==> config.mk <==
export PLATFORM = asap7
export DESIGN_NAME = uart_frame_tx
export DESIGN_NICKNAME = d
export VERILOG_FILES = /design/src/rtl/uart_frame_tx.sv
export SDC_FILE = /design/constraint.sdc
export NUM_CORES = 1
export LEC_CHECK = 0
export ABC_AREA = 1
export BUFFER_PORTS_ARGS = -buffer_cell BUFx2_ASAP7_75t_R
export CORE_MARGIN = 1.2
export CORE_UTILIZATION = 50
export CORNER = TC
export DETAILED_ROUTE_END_ITERATION = 8
export PLACE_DENSITY = 0.81
export SYNTH_ARGS = -nofsm -noshare
export SYNTH_HDL_FRONTEND = slang
export SYNTH_SLANG_ARGS = --single-unit
==> constraint.sdc <==
# times in ps, capacitances in fF
create_clock -name clk -period 296 [get_ports clk]
set_input_delay 59.2 -clock clk [delete_from_list [all_inputs] [get_ports clk]]
set_output_delay 59.2 -clock clk [all_outputs]
set_load 0.5 [all_outputs]
==> src/rtl/uart_frame_tx.sv <==
// Transmit framer: snapshots generator settings and streams them as a byte frame
// over a ready/valid sink. Optional checksum byte enabled by UART_TX_CHECKSUM_EN.
module uart_frame_tx #(
    parameter logic [7:0] SOM = 8'h73,
    parameter logic [7:0] EOM = 8'h65
) (
    input  logic        clk,
    input  logic        reset_n,
    input  logic        send,
    input  logic [7:0]  signal_number,
    input  logic [31:0] adder,
    input  logic [31:0] amplitude,
    output logic        busy,
    output logic        done,
    output logic [7:0]  to_uart_data,
    output logic        to_uart_valid,
    input  logic        to_uart_ready
);

`ifdef UART_TX_CHECKSUM_EN
    localparam logic [3:0] LAST_IDX = 4'd11;
`else
    localparam logic [3:0] LAST_IDX = 4'd10;
`endif

    typedef enum logic {IDLE, SEND} state_e;

    state_e      state_q, state_d;
    logic [3:0]  idx_q, idx_d;
    logic [7:0]  sig_q, sig_d;
    logic [31:0] adder_q, adder_d;
    logic [31:0] amp_q, amp_d;
    logic        done_q, done_d;
    logic [7:0]  byte_sel;

`ifdef UART_TX_CHECKSUM_EN
    logic [7:0] csum;
    assign csum = sig_q
                ^ adder_q[31:24] ^ adder_q[23:16] ^ adder_q[15:8] ^ adder_q[7:0]
                ^ amp_q[31:24]   ^ amp_q[23:16]   ^ amp_q[15:8]   ^ amp_q[7:0];
`endif

    always_ff @(posedge clk or negedge reset_n) begin
        if (!reset_n) begin
            state_q <= IDLE;
            idx_q   <= '0;
            sig_q   <= '0;
            adder_q <= '0;
            amp_q   <= '0;
            done_q  <= 1'b0;
        end else begin
            state_q <= state_d;
            idx_q   <= idx_d;
            sig_q   <= sig_d;
            adder_q <= adder_d;
            amp_q   <= amp_d;
            done_q  <= done_d;
        end
    end

    always_comb begin
        state_d = state_q;
        idx_d   = idx_q;
        sig_d   = sig_q;
        adder_d = adder_q;
        amp_d   = amp_q;
        done_d  = 1'b0;
        case (state_q)
            IDLE: begin
                if (send) begin
                    sig_d   = signal_number;
                    adder_d = adder;
                    amp_d   = amplitude;
                    idx_d   = '0;
                    state_d = SEND;
                end
            end
            SEND: begin
                // Shadows stay frozen here, so a send during a frame is simply dropped.
                if (to_uart_ready) begin
                    if (idx_q == LAST_IDX) begin
                        idx_d   = '0;
                        done_d  = 1'b1;
                        state_d = IDLE;
                    end else begin
                        idx_d = idx_q + 4'd1;
                    end
                end
            end
            default: state_d = IDLE;
        endcase
    end

    always_comb begin
        byte_sel = 8'h00;
        case (idx_q)
            4'd0:  byte_sel = SOM;
            4'd1:  byte_sel = sig_q;
            4'd2:  byte_sel = adder_q[31:24];
            4'd3:  byte_sel = adder_q[23:16];
            4'd4:  byte_sel = adder_q[15:8];
            4'd5:  byte_sel = adder_q[7:0];
            4'd6:  byte_sel = amp_q[31:24];
            4'd7:  byte_sel = amp_q[23:16];
            4'd8:  byte_sel = amp_q[15:8];
            4'd9:  byte_sel = amp_q[7:0];
`ifdef UART_TX_CHECKSUM_EN
            4'd10: byte_sel = csum;
            4'd11: byte_sel = EOM;
`else
            4'd10: byte_sel = EOM;
`endif
            default: byte_sel = 8'h00;
        endcase
    end

    always_comb begin
        busy          = (state_q == SEND);
        to_uart_valid = (state_q == SEND);
        to_uart_data  = (state_q == SEND) ? byte_sel : 8'h00;
        done          = done_q;
    end

endmodule

==> summary.md, run 1 <==
| Metric | Value |
|---|---|
| Fmax | `2708 MHz` |
| Largest net degree at the start of global routing | `79` |
| GRT M2 Usage | `0.2196` |
| Failing checks | `setup timing` |
| Synth warnings | `1` |
| Worst path top cell family by delay | `buffers and inverters` |
| Most common cell type on the critical path | `NAND3x1` |
| Synth Instances | `between 400 and 500` |
| First-pass GRT wire length | `2.309 mm` |
| Outcome | `complete, but fails checks` |
| Place WS | `-1.243 ps` |
| DRT iter0 DRCs | `108` |
| P_int | `approximately 1000 uW` |
| GPL Wtd Cong | `between 0.5 and 0.6` |
| DP Wirelength | `1.098 mm` |
| Die X | `13.88 um` |
| CP max stage delay | `about 69 ps` |
| Worst Hold Class | `primary input to flop` |
| Final setup violation count | `8` |
| DRC Markers | `0` |
| Overall Global Routing Usage | `0.09379` |
| CTS sink cnt | `78` |
| Diode count | `0` |
| Area of the mapped netlist | `between 60 and 70 um^2` |
| Utilization after layout | `0.6585` |
| Netlist cell types | `26` |
| Clock Skew | `4.887 ps` |
| Clk network pwr share | `0.122` |
| Max Transition Viols Final | `0` |
| Via Count | `4879` |
| PortBufs | `86` |
| Final Power | `1691 uW` |
| First-pass iteration count of the detailed router | `6` |
| CP cell instances | `BUFx3 > NOR2x2 > BUFx6f > NAND3x1 > NAND3x1 > NOR2x1 > AOI21x1 > BUFx2` |
| Vias/cell | `6.665` |
| Initial Utilization | `0.5227` |
| Ys async rst share | `1.000` |
| CTS H-tree lvls | `3` |
| Shortest period the worst path allows | `around 370 ps` |
| Layout Nets | `about 720` |
| Worst path slowest cell | `DFFASRHQNx1` |
| Final Hold Fails | `0` |
| Syn avg cell area | `0.1433 um^2` |
| Setup ws final | `-73.25 ps` |
| Share of cells above drive strength 1 | `0.2585` |
| GR Util M3 | `0.1862` |
| Critical R2R Launch | `busy` |
| ANT nets after route | `0` |
| Reg clk slew, reported paths | `26 ps` |
| Drt total wl | `1.491 mm` |
| Reg2Reg Setup Slack | `22 ps` |
| Switching Share | `0.4107` |
| Clock Path Buffers | `2` |
| Overall die area | `192.7 um^2` |
| Core Rows | `41` |
| Sequential power share | `0.342` |
| Logic gate share of total power | `0.536` |
| M4 GRT Util | `0.02267` |
| Grt total ovfl | `0` |
| Crit-path max FO | `6` |
| Worst Path Buf+Inv | `3` |
| Synthesized flop and latch total | `slightly below 80` |
| Worst-Skew Late Latency | `about 65 ps` |
| Global route hottest layer | `M2` |
| Unrepaired setup endpoints after global routing | `true` |
| Max-cap viol count | `0` |
| Syn-to-layout area delta | `25.98%` |
| Worst-Margin Slew | `between 100 and 150 ps` |
| Wire length per cell | `2.037 um` |
| Startpoint types | `flop` |
| Ys flop type | `DFFASRHQNx1` |
| Root Driver | `BUFx4` |
| DIE HEIGHT | `13.88 um` |
| Relative slew slack | `0.5663` |
| IO Count | `87` |
| Post-synthesis sequential area ratio | `0.4485` |
| Pleak | `0.05744 uW` |
| Switching pwr | `694.4 uW` |
| Final Cycle Share | `1.247` |
| Worst setup path start | `idx_q[2]` |
| Peak VDD IR | `approximately 6100 uV` |
| Vias in the first global route | `4500` |
| Setup crit end kind | `output pin` |
| Total CTS buffers | `9` |
| Power Density | `roughly 20000 mW/mm^2` |
| Setup Crit Path Kind | `flop to output pin` |
| Area of the core | `around 130 um^2` |
| Arrival time at the worst endpoint | `310 ps` |
| Critical path data required time | `237 ps` |
| CTS tree | `done` |
| Min-delay src | `signal_number[6]` |
## flip-flops by register name, summed over array words and instances (netlist names)
name and cells:
busy 1, idx_q 4, done 1, amp_q 32
adder_q 32, sig_q 8
## worst paths after layout
| check | to | cells past startpoint |
|---|---|---|
| min | sig_q[6] | 2 |
| max in group asynchronous | idx_q[0] | 2 |
| max reg2reg | amp_q[31] | 7 |
| min in group asynchronous | adder_q[30] | 2 |
| min reg2reg | adder_q[27] | 2 |
| max | to_uart_data[0] | 8 |
## layout make-up
| class | count | area [um^2] |
|---|---|---|
| Clock buffer | 12 | 1.400 |
| Clock inverter | 4 | 0.3353 |
| Fill cell | 588 | 43.07 |
| Inverter | 58 | 2.639 |
| Multi-Input combinational cell | 292 | 31.92 |
| Sequential cell | 78 | 29.57 |
| Tap cell | 82 | 2.391 |
| Tie cell | 78 | 3.412 |
| Timing Repair Buffer | 128 | 11.40 |
## synthesized netlist by cell type, drive strengths merged (4+ instances only)
cell       number  area (um^2)
NAND3          52        8.340
NOR3            5       0.8019
NAND2          27        2.420
OR3             4       0.3499
BUF            31        2.799
OAI21           4       0.4666
INV            58        2.595
AO21           76        6.648
NOR2           54        4.957
DFFASRHQN      78        29.57
AND3           49        4.287
OAI22           5       0.7290
AOI21           8       0.9331
## what timing repair did
action,CTS,global route
endpoints found under the setup margin,10,10
pin swaps,9,13
endpoints found under the hold margin,0,0
setup buffers,7,3
resized for setup,19,12
hold buffers,0,0
cloned,1,1
## cells in the final DEF (no fill, tap or decap), drive strengths merged, types with 2 or more instances in the layout
cell and count:
BUF 140, DFFASRHQN 78, TIEHI 78, AO21 76, INV 62, NOR2 54
NAND3 52, AND3 49, NAND2 27, AOI21 8, OAI22 5, NOR3 5
OR3 4, OAI21 4, AND2 3, AOI211 2, AO32 2
## metrics by stage
stage                     setup TNS, ps  hold slack [ps]  area (um^2)  cells
after global routing             -636.3            7.644        83.06    732
after CTS                        -542.7            10.26        82.00    728
after global placement                0            72.50        78.62    704
after detailed placement         -1.295            72.44        78.62    704
final                            -565.0            10.88        83.06    732
after floorplan                       0            38.04        69.30    537
## power by group through the flow
stage / sequential, uW / clock, uW / combinational (uW)
3_3_place_gp: 588 / 0 / 786
5_1_grt: 585 / 216 / 939
2_1_floorplan: 578 / 0 / 610
6_report: 578 / 207 / 905
3_5_place_dp: 589 / 0 / 797
4_1_cts: 578 / 206 / 859
## cells by family (layout without fill, tap and decap cells)
logic type / after synthesis / after routing / share of synthesized area
other cells: 1 / 78 / 0.0006634
simple gates: 194 / 194 / 0.3249
flops: 78 / 78 / 0.4485
compound gates: 98 / 98 / 0.1442
buf+inv: 89 / 202 / 0.08182
## metal layers
metal / wire length [um] / vias up
M1: - / 1801
M2: 507 / 2608
M3: 736 / 407
M4: 188 / 63
M5: 59 / 0
M6: 0 / 0
M7: 0 / -
No activity file was read; power rests on OpenSTA's default activity.
==> inputs of run 2 (changes only) <==
--- a/config.mk
+++ b/config.mk
@@ -6,10 +6,11 @@
 export NUM_CORES = 1
 export LEC_CHECK = 0
 export ABC_AREA = 1
-export BUFFER_PORTS_ARGS = -buffer_cell BUFx2_ASAP7_75t_R
+export BUFFER_PORTS_ARGS = -buffer_cell BUFx4_ASAP7_75t_R
 export CORE_MARGIN = 1.2
 export CORE_UTILIZATION = 50
 export CORNER = TC
+export CTS_CLUSTER_DIAMETER = 30
 export DETAILED_ROUTE_END_ITERATION = 8
 export PLACE_DENSITY = 0.81
 export SYNTH_ARGS = -nofsm -noshare
==> constraint.sdc (replaced) <==
# times in ps, capacitances in fF
create_clock -name clk -period 296 [get_ports clk]
set_input_delay 14.8 -clock clk [delete_from_list [all_inputs] [get_ports clk]]
set_output_delay 14.8 -clock clk [all_outputs]
set_load 0.5 [all_outputs]
==> run 2 against run 1 <==
Net effect: register-to-register slack better by 23 ps; critical path depth is the same; routed wire length increased by 5.6%; count of clock-buffer cells in the layout rose by 3; setup slack improved by 40 ps; sequential share of layout area decreased by 3.4 points; via count up 8.3%; die area unchanged; critical endpoint unchanged; cell count grew 12%; the flow still finishes with violations (setup timing); largest power group unchanged; combinational power is 4.2% higher; global-route usage grew 0.72 points.
==> summary.md, run 2 (same netlist as run 1, synthesis figures left out) <==
| Metric | Value |
|---|---|
| Worst-Margin Slew | `195.0 ps (+56.19 ps)` |
| Pleak | `0.06677 uW (+16%)` |
| Overall Global Routing Usage | `0.1010 (+0.007171)` |
| Clock Path Buffers | `2 (unchanged)` |
| Core Rows | `41 (unchanged)` |
| CTS H-tree lvls | `3 (unchanged)` |
| Reg clk slew, reported paths | `22 ps (-4 ps)` |
| Syn-to-layout area delta | `39.47%` |
| Final setup violation count | `8 (unchanged)` |
| Startpoint types | `flop` |
| Worst-Skew Late Latency | `63 ps (-2 ps)` |
| Final Cycle Share | `1.112 (-0.1353)` |
| CTS sink cnt | `78 (unchanged)` |
| Layout Nets | `808 (+12%)` |
| Final Non-Filler Cells | `818 (+12%)` |
| Max-cap viol count | `0 (unchanged)` |
| Failing checks | `setup timing` |
| Power Density | `18760 mW/mm^2 (-7.8%)` |
| Worst Hold Class | `primary input to flop` |
| First-pass GRT wire length | `2.496 mm (+8.1%)` |
| Largest net degree at the start of global routing | `79 (unchanged)` |
| Fmax | `3038 MHz (+12%)` |
| Grt total ovfl | `0 (unchanged)` |
| CTS tree | `done` |
| Final Power | `1725 uW (+2.0%)` |
| Vias/cell | `6.462 (-3.0%)` |
| Setup Crit Path Kind | `flop to output pin` |
| DIE HEIGHT | `13.88 um (unchanged)` |
| Total CTS buffers | `9 (unchanged)` |
| GPL Wtd Cong | `0.5963 (-0.33%)` |
| Wire length per cell | `1.924 um (-5.5%)` |
| Unrepaired setup endpoints after global routing | `true` |
| Hold slack final | `5.251 ps (-5.632 ps)` |
| Drt total wl | `1.574 mm (+5.6%)` |
| Register area | `29.57 um^2 (unchanged)` |
| Root Driver | `BUFx4` |
| Leading registers by flop count | `adder_q x32, amp_q x32, sig_q x8` |
| Multi-input gate area | `32.27 um^2 (+1.1%)` |
| Critical path data required time | `281 ps (+44 ps)` |
| R2R depth | `5 (-2)` |
| PortBufs | `86 (unchanged)` |
| Relative slew slack | `0.3907 (-0.1756)` |
| Setup crit end kind | `output pin` |
| IO Count | `87 (unchanged)` |
| Max Transition Viols Final | `0 (unchanged)` |
| Share of cells above drive strength 1 | `0.3505 (+0.09208)` |
| Fillers | `551 (-6.3%)` |
| DP Wirelength | `1.056 mm (-3.8%)` |
| Area of the core | `126.1 um^2 (unchanged)` |
| Setup ws final | `-33.22 ps (+40.04 ps)` |
| DRC Markers | `0 (unchanged)` |
| Hold depth | `4 (+2)` |
| Vias in the first global route | `5038 (+12%)` |
| Final Hold Fails | `0 (unchanged)` |
| Place WS | `0.07774 ps (+1.321 ps)` |
| Arrival time at the worst endpoint | `314 ps (+4 ps)` |
| Clock Skew | `3.549 ps (-1.338 ps)` |
| First-pass iteration count of the detailed router | `4 (-2)` |
| Overall die area | `192.7 um^2 (unchanged)` |
| ANT nets after route | `0 (unchanged)` |
| Diode count | `0 (unchanged)` |
| Die X | `13.88 um (unchanged)` |
| Crit-path max FO | `5 (-1)` |
| Reg2Reg Setup Slack | `46 ps (+23 ps)` |
| Outcome | `complete, but fails checks` |
| Shortest period the worst path allows | `329.2 ps (-40.04 ps)` |
| Initial Utilization | `0.5227 (unchanged)` |
| Most frequent cells in the layout | `BUFx2, BUFx4, DFFASRHQNx1, TIEHIx1, AO21x1` |
| Placed cells | `686 (-2.6%)` |
| Via Count | `5286 (+8.3%)` |
| Peak VDD IR | `7035 uV (+16%)` |
| Leading cell type in the layout, fill and taps excluded | `BUFx2` |
| DRT iter0 DRCs | `136 (+26%)` |
-- run 2: changes by cell type in the layout (fill, tap and decap cells not counted), moves of 4 or more --
cell | before | now
BUFx4 | 9 | 88
BUFx6f | 17 | 13
BUFx4f | 1 | 7
BUFx2 | 81 | 103
BUFx3 | 28 | 13
-- run 2: metal layers --
metal / global-route usage / vias to the layer above / wire length, um
M1: - / 1972 / -
M2: 0.2271 / 2805 / 522
M3: 0.2015 / 442 / 772
M4: 0.02921 / 65 / 199
M5: 0.03882 / 2 / 79
M6: 0 / 0 / 0
M7: 0 / - / 0
-- run 2: final timing paths --
kind,startpoint,end
max in group asynchronous,reset_n,adder_q[31]
min in group asynchronous,reset_n,sig_q[4]
max,idx_q[1],to_uart_data[0]
min reg2reg,adder_q[27],adder_q[27]
min,to_uart_ready,done
max reg2reg,busy,amp_q[31]
-- run 2: worst max-delay path, stage by stage, from the launching register on --
cell	delay (ps)
DFFASRHQNx1	80
INVx4	21
NOR2x2	26
BUFx3	31
NAND2x1	20
NOR2x1	17
NOR3x1	17
AOI21x1	13
BUFx4f	22
-- run 2: layout make-up --
class / instances / share of cell area
flip-flops and latches: 78 / 0.3215
tie cells: 78 / 0.03710
well taps: 82 / 0.02600
repair buffers: 215 / 0.2174
inverters: 58 / 0.02870
multi-input cells: 292 / 0.3509
clock buffers: 15 / 0.01839
-- run 2: power breakdown --
group | leakage [uW] | switching [uW] | internal (uW)
Sequential | 0.0133 | 84.1 | 498
Clock | 0.00206 | 98.5 | 101
Combinational | 0.0514 | 514 | 429
Total | 0.0668 | 697 | 1030
-- run 2: metrics by stage --
stage	instance area, um^2	util	setup TNS (ps)
after floorplan	69.30	-	0
after global placement	79.02	0.6265	0
after detailed placement	79.02	0.6265	0
after CTS	91.01	0.7215	-213.2
after global routing	91.96	0.7290	-346.6
final	91.96	0.7290	-254.6
-- run 2: timing repair --
item,4_1_cts,5_1_grt
setup endpoints to repair,8,8
endpoints found under the hold margin,150,1
setup buffers,14,0
gates cloned,2,1
gates resized for setup,32,11
hold buffers,99,1
pin swaps,19,8
==> inputs of run 3 (changes only) <==
--- a/config.mk
+++ b/config.mk
@@ -7,12 +7,14 @@
 export LEC_CHECK = 0
 export ABC_AREA = 1
 export BUFFER_PORTS_ARGS = -buffer_cell BUFx4_ASAP7_75t_R
+export CELL_PAD_IN_SITES_DETAIL_PLACEMENT = 0
+export CELL_PAD_IN_SITES_GLOBAL_PLACEMENT = 2
 export CORE_MARGIN = 1.2
-export CORE_UTILIZATION = 50
+export CORE_UTILIZATION = 38
 export CORNER = TC
 export CTS_CLUSTER_DIAMETER = 30
 export DETAILED_ROUTE_END_ITERATION = 8
-export PLACE_DENSITY = 0.81
+export PLACE_DENSITY = 0.89
 export SYNTH_ARGS = -nofsm -noshare
 export SYNTH_HDL_FRONTEND = slang
 export SYNTH_SLANG_ARGS = --single-unit
==> run 3 against run 2 <==
Net effect: the run still ends with setup timing unresolved; core utilization down 18 points; maximum frequency down 1.4%; routed wire length down 0.51%; largest power group unchanged.
==> summary.md, run 3 (same netlist as run 1, synthesis figures left out) <==
| Metric | Value |
|---|---|
| Outcome | `complete, but fails checks` |
| Failing checks | `setup timing` |
| Leading registers by flop count | `adder_q x32, amp_q x32, sig_q x8` |
| Root Driver | `BUFx4` |
| Setup Crit Path Kind | `flop to output pin` |
| Die X | `15.57 um (+12%)` |
| GPL Wtd Cong | `0.5768 (-3.3%)` |
| Overall die area | `242.5 um^2 (+26%)` |
| Setup ws final | `-38.05 ps (-4.830 ps)` |
| Place WS | `13.47 ps (+13.39 ps)` |
| CTS H-tree lvls | `3 (unchanged)` |
| Grt total ovfl | `0 (unchanged)` |
| Total CTS buffers | `9 (unchanged)` |
| Pleak | `0.06845 uW (+2.5%)` |
| Peak VDD IR | `5152 uV (-27%)` |
| Final Cycle Share | `1.129 (+0.01632)` |
| CTS sink cnt | `78 (unchanged)` |
| Worst-Margin Slew | `194.9 ps (-0.1142 ps)` |
| CTS tree | `done` |
| Largest net degree at the start of global routing | `79 (unchanged)` |
| Unrepaired setup endpoints after global routing | `true` |
| Placed Area | `79.67 um^2 (+0.81%)` |
| Overall Global Routing Usage | `0.07998 (-0.02098)` |
| Worst path top cell family by delay | `buffers and inverters` |
| Final Power | `1764 uW (+2.3%)` |
| Worst Path Buf+Inv | `3 (unchanged)` |
| Fillers | `853 (+55%)` |
| Arrival time at the worst endpoint | `319 ps (+5 ps)` |
| Clock Skew | `3.227 ps (-0.3217 ps)` |
| Worst path slowest cell | `DFFASRHQNx1` |
| Startpoint types | `flop` |
| DP Wirelength | `1.066 mm (+0.95%)` |
| Final setup violation count | `8 (unchanged)` |
| CP cell instances | `BUFx6f > NOR2x2 > BUFx6f > NAND3x1 > NAND2x1 > NOR3x1 > AOI21x1 > BUFx4f` |
| IO Count | `87 (unchanged)` |
| Leading cell type in the layout, fill and taps excluded | `BUFx2` |
| Max Transition Viols Final | `0 (unchanged)` |
| Drt total wl | `1.566 mm (-0.51%)` |
| Max-cap viol count | `0 (unchanged)` |
| Final Hold Fails | `0 (unchanged)` |
| Most common cell type on the critical path | `BUFx6f` |
| Vias in the first global route | `4963 (-1.5%)` |
| Share of cells above drive strength 1 | `0.3661 (+0.01554)` |
| DIE HEIGHT | `15.57 um (+12%)` |
| PortBufs | `86 (unchanged)` |
| Worst-Skew Late Latency | `63 ps (about the same)` |
| Design area | `93.78 um^2 (+2.0%)` |
| DRC Markers | `0 (unchanged)` |
| First-pass GRT wire length | `2.467 mm (-1.2%)` |
| Vias/cell | `6.099 (-5.6%)` |
| Diode count | `0 (unchanged)` |
| Relative slew slack | `0.3910 (about the same)` |
| First-pass iteration count of the detailed router | `3 (-1)` |
| Worst Hold Class | `primary input to flop` |
| DRT iter0 DRCs | `146 (+7.4%)` |
| Critical path data required time | `281 ps (about the same)` |
| Power Density | `18810 mW/mm^2 (+0.30%)` |
| Setup crit end kind | `output pin` |
| ANT nets after route | `0 (unchanged)` |
| Most frequent cells in the layout | `BUFx2, BUFx4, DFFASRHQNx1, TIEHIx1, AO21x1` |
| Fmax | `2994 MHz (-1.4%)` |
| Layout Nets | `814 (+0.74%)` |
| Area of the core | `170.1 um^2 (+35%)` |
| Crit-path max FO | `5 (unchanged)` |
| Reg clk slew, reported paths | `24 ps (about the same)` |
| Initial Utilization | `0.3877 (-0.1350)` |
| Clock Path Buffers | `2 (unchanged)` |
| Core Rows | `48 (+17%)` |
| Wire length per cell | `1.867 um (-3.0%)` |
| CP max stage delay | `77 ps (-3 ps)` |
| Via Count | `5117 (-3.2%)` |
| Syn-to-layout area delta | `42.24%` |
| Shortest period the worst path allows | `334.0 ps (+4.830 ps)` |
[run 3: cell types whose count changed in the layout (fill, tap and decap cells not counted), sizes merged]
cell | before | now
BUF | 230 | 234
INV | 58 | 61
[run 3: report_power, final]
| group | total [uW] | switching [uW] | internal (uW) |
|---|---|---|---|
| logic | 983 | 526 | 457 |
| clock network | 207 | 112 | 95.5 |
| registers | 574 | 76.5 | 497 |
| total | 1760 | 715 | 1050 |
[run 3: final timing paths]
path                                        end  slack, ps          start  cells past startpoint
worst max register to register         sig_q[5]         53           busy                      3
max in group asynchronous             amp_q[24]        232        reset_n                      3
min in group asynchronous           adder_q[31]         13        reset_n                      3
worst min register to register      adder_q[28]         72    adder_q[28]                      2
worst min-delay path                       done          3  to_uart_ready                      4
worst max-delay path            to_uart_data[5]        -38       idx_q[0]                      8
[run 3: per-layer routing]
layer / global-route usage / vias to the layer above / wire [um]
M5: 0.02734 / 0 / 58
M2: 0.1887 / 2799 / 633
M7: 0 / - / 0
M1: - / 1983 / -
M4: 0.02593 / 52 / 134
M3: 0.1505 / 283 / 738
M6: 0 / 0 / 0
[run 3: layout make-up]
class | count | area, um^2 | share of cell area
Multi-Input combinational cell | 292 | 32.83 | 0.3501
Sequential cell | 78 | 29.57 | 0.3153
Timing Repair Buffer | 221 | 20.72 | 0.2209
Tie cell | 78 | 3.412 | 0.03638
Tap cell | 96 | 2.799 | 0.02985
Inverter | 58 | 2.668 | 0.02845
Clock buffer | 13 | 1.473 | 0.01570
Clock inverter | 3 | 0.3062 | 0.003265
[run 3: per-stage QoR]
stage	TNS (ps)	hold WS [ps]	utilization	cells
floorplan	0	-6.363	-	537
global placement	0	46.95	0.4685	702
detailed placement	0	47.16	0.4685	702
CTS	-269.8	0.6071	0.5451	835
global route	-381.1	0.1292	0.5514	839
finish	-267.5	2.823	0.5514	839
[run 3: repair_timing]
item,CTS,global route
pin swaps,30,20
hold endpoints to repair,150,9
resized for setup,43,10
gates cloned,4,0
hold buffers,98,3
setup endpoints to repair,8,8
setup buffers,15,1
[run 3: worst min-delay path, stage by stage]
cell,delay [ps]
BUFx4,22
INVx1,8
NOR2x1,17
AND3x1,22
